==> config.mk <==
export PLATFORM = ihp-sg13g2
export DESIGN_NAME = toggle_hs_rx
export DESIGN_NICKNAME = d
export VERILOG_FILES = /design/src/rtl/toggle_hs_rx.sv
export SDC_FILE = /design/constraint.sdc
export NUM_CORES = 1
export LEC_CHECK = 0
export ABC_AREA = 1
export BUFFER_PORTS_ARGS = -buffer_cell sg13g2_buf_1
export CORE_ASPECT_RATIO = 1.5
export CORE_MARGIN = 22
export CORE_UTILIZATION = 45
export DETAILED_ROUTE_END_ITERATION = 16
export HOLD_SLACK_MARGIN = 0.02
export PLACE_DENSITY_LB_ADDON = 0.15
export SLEW_MARGIN = 5
export SYNTH_ARGS = -nofsm -noshare
export SYNTH_HDL_FRONTEND = slang
export SYNTH_SLANG_ARGS = --single-unit
export TNS_END_PERCENT = 50
==> constraint.sdc <==
create_clock -name clk -period 1.1 [get_ports clk]
set_input_delay 0.165 -clock clk [delete_from_list [all_inputs] [get_ports clk]]
set_output_delay 0.165 -clock clk [all_outputs]
set_load 0.02 [all_outputs]
==> src/rtl/toggle_hs_rx.sv <==
// Two-phase (toggle) handshake receiver.
// Synchronized requests are accepted into a small FIFO drained by valid/ready.
module toggle_hs_rx #(
  parameter int DATA_W = 8,
  parameter int DEPTH  = 4
) (
  input  logic                     clk,
  input  logic                     reset,
  input  logic                     req_tgl,
  input  logic [DATA_W-1:0]        din,
  output logic                     ack_tgl,
  output logic [DATA_W-1:0]        dout,
  output logic                     dout_valid,
  input  logic                     dout_ready,
  output logic [$clog2(DEPTH):0]   level,
  output logic [7:0]               evt_cnt
);

  localparam int AW = $clog2(DEPTH);
  localparam logic [AW:0] LVL_FULL = (AW+1)'(DEPTH);

  typedef enum logic {
    IDLE,
    STALL
  } state_e;

  state_e            state_q, state_d;
  logic              s1_q, s1_d;
  logic              s2_q, s2_d;
  logic              req_seen_q, req_seen_d;
  logic              ack_q, ack_d;
  logic [AW-1:0]     wr_ptr_q, wr_ptr_d;
  logic [AW-1:0]     rd_ptr_q, rd_ptr_d;
  logic [AW:0]       level_q, level_d;
  logic [7:0]        evt_q, evt_d;
  logic [DATA_W-1:0] mem_q [DEPTH];

  logic pending;
  logic full;
  logic push;
  logic pop;

  assign dout_valid = (level_q != '0);
  assign dout       = mem_q[rd_ptr_q];
  assign ack_tgl    = ack_q;
  assign level      = level_q;
  assign evt_cnt    = evt_q;

  assign pending = (s2_q != req_seen_q);
  assign full    = (level_q == LVL_FULL);
  assign pop     = dout_valid && dout_ready;

  always_comb begin
    state_d    = state_q;
    s1_d       = req_tgl;
    s2_d       = s1_q;
    req_seen_d = req_seen_q;
    ack_d      = ack_q;
    wr_ptr_d   = wr_ptr_q;
    rd_ptr_d   = rd_ptr_q;
    level_d    = level_q;
    evt_d      = evt_q;
    push       = 1'b0;

    // full comes from the registered level, so a pop never
    // unblocks a push in the same cycle
    unique case (state_q)
      IDLE: begin
        if (pending) begin
          if (full) state_d = STALL;
          else      push    = 1'b1;
        end
      end
      STALL: begin
        if (!pending) begin
          state_d = IDLE;
        end else if (!full) begin
          push    = 1'b1;
          state_d = IDLE;
        end
      end
    endcase

    if (push) begin
      req_seen_d = s2_q;
      ack_d      = ~ack_q;
      evt_d      = evt_q + 8'd1;
      wr_ptr_d   = wr_ptr_q + 1'b1;
    end

    if (pop) begin
      rd_ptr_d = rd_ptr_q + 1'b1;
    end

    case ({push, pop})
      2'b10:   level_d = level_q + 1'b1;
      2'b01:   level_d = level_q - 1'b1;
      default: level_d = level_q;
    endcase
  end

  always_ff @(posedge clk) begin
    if (reset) begin
      state_q    <= IDLE;
      s1_q       <= 1'b0;
      s2_q       <= 1'b0;
      req_seen_q <= 1'b0;
      ack_q      <= 1'b0;
      wr_ptr_q   <= '0;
      rd_ptr_q   <= '0;
      level_q    <= '0;
      evt_q      <= '0;
    end else begin
      state_q    <= state_d;
      s1_q       <= s1_d;
      s2_q       <= s2_d;
      req_seen_q <= req_seen_d;
      ack_q      <= ack_d;
      wr_ptr_q   <= wr_ptr_d;
      rd_ptr_q   <= rd_ptr_d;
      level_q    <= level_d;
      evt_q      <= evt_d;
    end
  end

  // Storage needs no reset: level gates every read.
  always_ff @(posedge clk) begin
    if (push && !reset) begin
      mem_q[wr_ptr_q] <= din;
    end
  end

endmodule

==> metrics.txt <==
# TYPE chip_impl_metric gauge
chip_impl_metric{name="final_setup_viols",unit=""} 0
chip_impl_info{name="tritoncts_clock_tree",value="done"} 1
chip_impl_metric{name="globalRouteTotalUtil",unit=""} 0.0512
chip_impl_metric{name="fanout_violations",unit=""} 0
chip_impl_metric{name="residual_antenna_violating_net_count_after_detailed_routing",unit=""} 0
chip_impl_metric{name="fmaxAchievable",unit="MHz"} 916
chip_impl_metric{name="filler_cell_count",unit=""} 544
chip_impl_metric{name="post_synth.cell_area_avg",unit="um2"} 16.7
chip_impl_metric{name="power_density",unit="mW/mm2"} 820
chip_impl_info{name="synth_top_cell_by_area",value="dfrbpq_1"} 1
chip_impl_metric{name="ys_seq_elements",unit=""} 53
chip_impl_info{name="setup.worst_path.class",value="flop to flop"} 1
chip_impl_metric{name="fp.dieH",unit="um"} 165
chip_impl_info{name="regToRegStartpoint",value="s2_q$_SDFF_PP0_"} 1
chip_impl_metric{name="fp-row-count",unit=""} 31
chip_impl_metric{name="core-area",unit="mm2"} 0.00939
chip_impl_metric{name="drv.max_cap_violation_count",unit=""} 0
chip_impl_metric{name="synth-seq-area-share",unit=""} 0.593
chip_impl_metric{name="p_total",unit="W"} 0.00449
chip_impl_metric{name="slowest_delay",unit="ns"} 0.20
chip_impl_metric{name="total_number_of_yosys_warnings",unit=""} 1
chip_impl_metric{name="clockPowerShare",unit=""} 0.160
chip_impl_metric{name="vias",unit=""} 1900
chip_impl_metric{name="wl",unit="um"} 7410
chip_impl_metric{name="crit_buf_inv",unit=""} 2
chip_impl_info{name="synth.top_cells.by_area",value="dfrbpq_1 59%, nand2_1 10%, o21ai_1 8.1%"} 1
chip_impl_info{name="critical-path-slowest-cell",value="dfrbpq_2"} 1
chip_impl_metric{name="cts.sink_count",unit=""} 53
chip_impl_metric{name="floorplan.tapcells",unit=""} 0
chip_impl_metric{name="worst-r2r-setup-slack",unit="ns"} 0.009
chip_impl_metric{name="drtIter0Drc",unit=""} 52
chip_impl_metric{name="power.net_switching",unit="W"} 0.000951
chip_impl_metric{name="first_global_vias",unit=""} 1931
chip_impl_metric{name="dp.final_hpwl",unit="um"} 5610
chip_impl_metric{name="initial_core_utilization",unit=""} 0.466
chip_impl_info{name="holdCritPathClass",value="input pin to flop"} 1
chip_impl_metric{name="arrival_worst_endpoint",unit="ns"} 1.21
chip_impl_metric{name="final_design_area_no_fill",unit="mm2"} 0.00548
chip_impl_metric{name="seq_power_share",unit=""} 0.662
chip_impl_metric{name="cp_data_required_time",unit="ns"} 1.22
chip_impl_metric{name="grt_first_pass_wirelength",unit="um"} 11500
chip_impl_metric{name="antenna_violations_before_repair",unit=""} 0
chip_impl_info{name="rsz0062_at_grt",value="yes"} 1
chip_impl_metric{name="dr.pass1.iters",unit=""} 4
chip_impl_metric{name="layout.cells.non_filler",unit=""} 375
chip_impl_metric{name="worstHoldPathCells",unit=""} 2
chip_impl_metric{name="final_hold_viol_count",unit=""} 0
chip_impl_metric{name="finalCriticalPeriod",unit="ns"} 1.09
chip_impl_metric{name="power_switching_share",unit=""} 0.212
chip_impl_metric{name="skew",unit="ns"} 0.00871
chip_impl_metric{name="final_max_slew_viol_count",unit=""} 0
chip_impl_metric{name="viasPerCell",unit=""} 5.07
chip_impl_metric{name="clock_tree.htree_level_count",unit=""} 3
chip_impl_metric{name="layout-drive-gt1-share",unit=""} 0.171
chip_impl_metric{name="place_ws",unit="ns"} 0.00948
chip_impl_info{name="endpoint_kind",value="flop"} 1
chip_impl_metric{name="vdd.ir_drop.worst",unit="mV"} 7.74
chip_impl_metric{name="cts_max_path_buffers",unit=""} 2
chip_impl_info{name="critical_path.cell_chain",value="xor2_1, nand2_2, buf_8, nor3_2, nand3_1, buf_1, nor2b_1"} 1
chip_impl_metric{name="clk-insertion-delay-late",unit="ns"} 0.24
chip_impl_metric{name="postPlaceCellArea",unit="mm2"} 0.00499
chip_impl_metric{name="r2r.worst_path.cells",unit=""} 7
chip_impl_metric{name="design.final.nets",unit=""} 386
chip_impl_info{name="timing.hold.worst_endpoint",value="s1_q$_SDFF_PP0_"} 1
chip_impl_info{name="category_of_cells_accounting_for_the_largest_share_of_critical_path_delay",value="simple AND/OR/NAND/NOR gates"} 1
chip_impl_info{name="cts_root_buf",value="buf_4"} 1
chip_impl_info{name="hold_path_startpoint",value="req_tgl"} 1
chip_impl_metric{name="synthesis.instances",unit=""} 263
chip_impl_metric{name="timing_worst_slew_pin_value",unit="ns"} 0.173
chip_impl_metric{name="insertedDiodeCount",unit=""} 0
chip_impl_metric{name="critPathMaxFanout",unit=""} 6
chip_impl_metric{name="grt_start_max_net_pins",unit=""} 9
chip_impl_metric{name="placedCellCount",unit=""} 355
chip_impl_metric{name="ys_types",unit=""} 23
chip_impl_metric{name="combinationalPowerShare",unit=""} 0.178
chip_impl_metric{name="timing.max_slew.rel_slack",unit=""} 0.931
chip_impl_metric{name="synth_top_area_share",unit=""} 0.593
chip_impl_metric{name="global_route.overflow_total",unit=""} 0
chip_impl_metric{name="setup_ws",unit="ns"} 0.00863
chip_impl_metric{name="io-pin-count",unit=""} 33
chip_impl_metric{name="tritoncts.num_buffers",unit=""} 9
chip_impl_metric{name="internal_power",unit="W"} 0.00354
chip_impl_metric{name="clkSlewWorstSetupHoldPaths",unit="ns"} 0.05
chip_impl_info{name="critical_path.reg2reg.endpoint",value="evt_cnt[6]$_SDFFE_PP0P_"} 1
chip_impl_metric{name="min_period_over_period",unit=""} 0.992
chip_impl_info{name="worstSetupStartpointType",value="flop"} 1
chip_impl_info{name="result_of_the_run",value="complete, no violations"} 1
chip_impl_metric{name="synth.cell_area",unit="mm2"} 0.00438
chip_impl_metric{name="io_buffer_count",unit=""} 32
chip_impl_metric{name="gp_routability_congestion",unit=""} 0.486
chip_impl_metric{name="areaGrowthSynthToFinish",unit="%"} 25.1
chip_impl_metric{name="die_width",unit="um"} 125
chip_impl_metric{name="dieArea",unit="mm2"} 0.0205
chip_impl_metric{name="leakage",unit="nW"} 264
chip_impl_metric{name="wl_per_cell",unit="um"} 19.8
chip_impl_metric{name="drc_errors",unit=""} 0
==> cell usage in the layout (no fill, tap or decap), types with 4 or more instances in the layout <==
master    netlist  layout
buf_4           1      14
inv_1          19      20
a21oi_2         0       7
o21ai_1        39      39
nand2_2         3      14
dfrbpq_1       53      49
nand2_1        63      52
tiehi           1      53
buf_1           5      38
nor3_1          9       8
nor2b_1         9       9
a21oi_1        23      16
a22oi_1         8       8
buf_2           3      12
nor2_1         13      12
dfrbpq_2        0       4
==> worst reg2reg max path, delay by kind of cell, from the launching register on <==
family	cells	stage delay, ns
buffers and inverters	2	0.20
XOR/XNOR	1	0.12
flip-flops	1	0.20
AND/OR/NAND/NOR	4	0.47
==> final cells by class <==
cell class | instances | area, um2 | share of cell area
clock inverter | 3 | 16.3 | 0.00298
sequential | 53 | 2600 | 0.475
multi-input combinational | 177 | 1610 | 0.293
timing repair buffer | 60 | 619 | 0.113
tie | 53 | 385 | 0.0702
inverter | 20 | 118 | 0.0215
clock buffer | 9 | 131 | 0.0238
==> power by group through the flow <==
stage / clock, W / combinational [W] / sequential [W]
2_1_floorplan: 0 / 0.000426 / 0.00298
3_3_place_gp: 0 / 0.000627 / 0.00298
3_5_place_dp: 0 / 0.000632 / 0.00299
4_1_cts: 0.000744 / 0.000661 / 0.00295
5_1_grt: 0.000807 / 0.000886 / 0.00299
6_report: 0.000718 / 0.000800 / 0.00297
==> through the flow <==
stage | hold WS [ns] | util | TNS, ns
4_1_cts | 0.0685 | 0.550 | -0.0131
6_report | 0.0771 | 0.583 | 0
3_3_place_gp | 0.253 | 0.531 | 0
5_1_grt | 0.0462 | 0.583 | -0.444
3_5_place_dp | 0.254 | 0.531 | 0
2_1_floorplan | 0.224 | - | 0
==> registers in the layout, summed over array words and instances (netlist names), named ones only <==
signal / flops
s1_q: 1
s2_q: 1
ack_tgl: 1
req_seen_q: 1
wr_ptr_q: 2
mem_q: 32
evt_cnt: 8
level: 3
rd_ptr_q: 2
==> worst max path at each step <==
stage                                from                       to  cells past startpoint
floorplan           level[1]$_SDFFE_PP0P_    mem_q[2][0]$_DFFE_PP_                      8
global placement          s2_q$_SDFF_PP0_    mem_q[0][2]$_DFFE_PP_                      6
detailed placement  level[1]$_SDFFE_PP0P_    mem_q[0][2]$_DFFE_PP_                      7
CTS                 level[1]$_SDFFE_PP0P_  evt_cnt[7]$_SDFFE_PP0P_                      8
global route              s2_q$_SDFF_PP0_    mem_q[0][2]$_DFFE_PP_                      6
finish                    s2_q$_SDFF_PP0_  evt_cnt[6]$_SDFFE_PP0P_                      7
==> synth_stat cells (all sizes together) <==
cell	n
nand2	66
dfrbpq	53
o21ai	39
a21oi	23
inv	20
nor2	14
buf	12
nor3	11
nor2b	9
a22oi	8
nand3	3
nand2b	1
nand4	1
tiehi	1
xnor2	1
xor2	1
==> cell families (layout without fill, tap and decap cells) <==
family,Yosys count,count (layout),synth area share
AO/OA/AOI/OAI,70,70,0.148
XOR/XNOR,2,2,0.00663
buffers and inverters,32,92,0.0592
flip-flops,53,53,0.593
other,1,53,0.00166
AND/OR/NAND/NOR,105,105,0.191
==> timing repair <==
| item | CTS | global route |
|---|---|---|
| setup buffers | 0 | 8 |
| pin swaps | 0 | 12 |
| setup endpoints to repair | 15 | 44 |
| gates resized for setup | 12 | 51 |
| endpoints found under the hold margin | 0 | 0 |
| hold buffers | 0 | 0 |
==> metal layers <==
layer / part of all wire / global-route usage / routed length, um / vias to the layer above
Metal5: 0 / 0 / 0 / -
Metal4: 0.0070 / 0 / 52 / 0
Metal3: 0.40 / 0.0735 / 2980 / 10
Metal2: 0.59 / 0.141 / 4380 / 803
Metal1: - / - / - / 1087
Note: power is estimated with default switching activity, not from simulation.
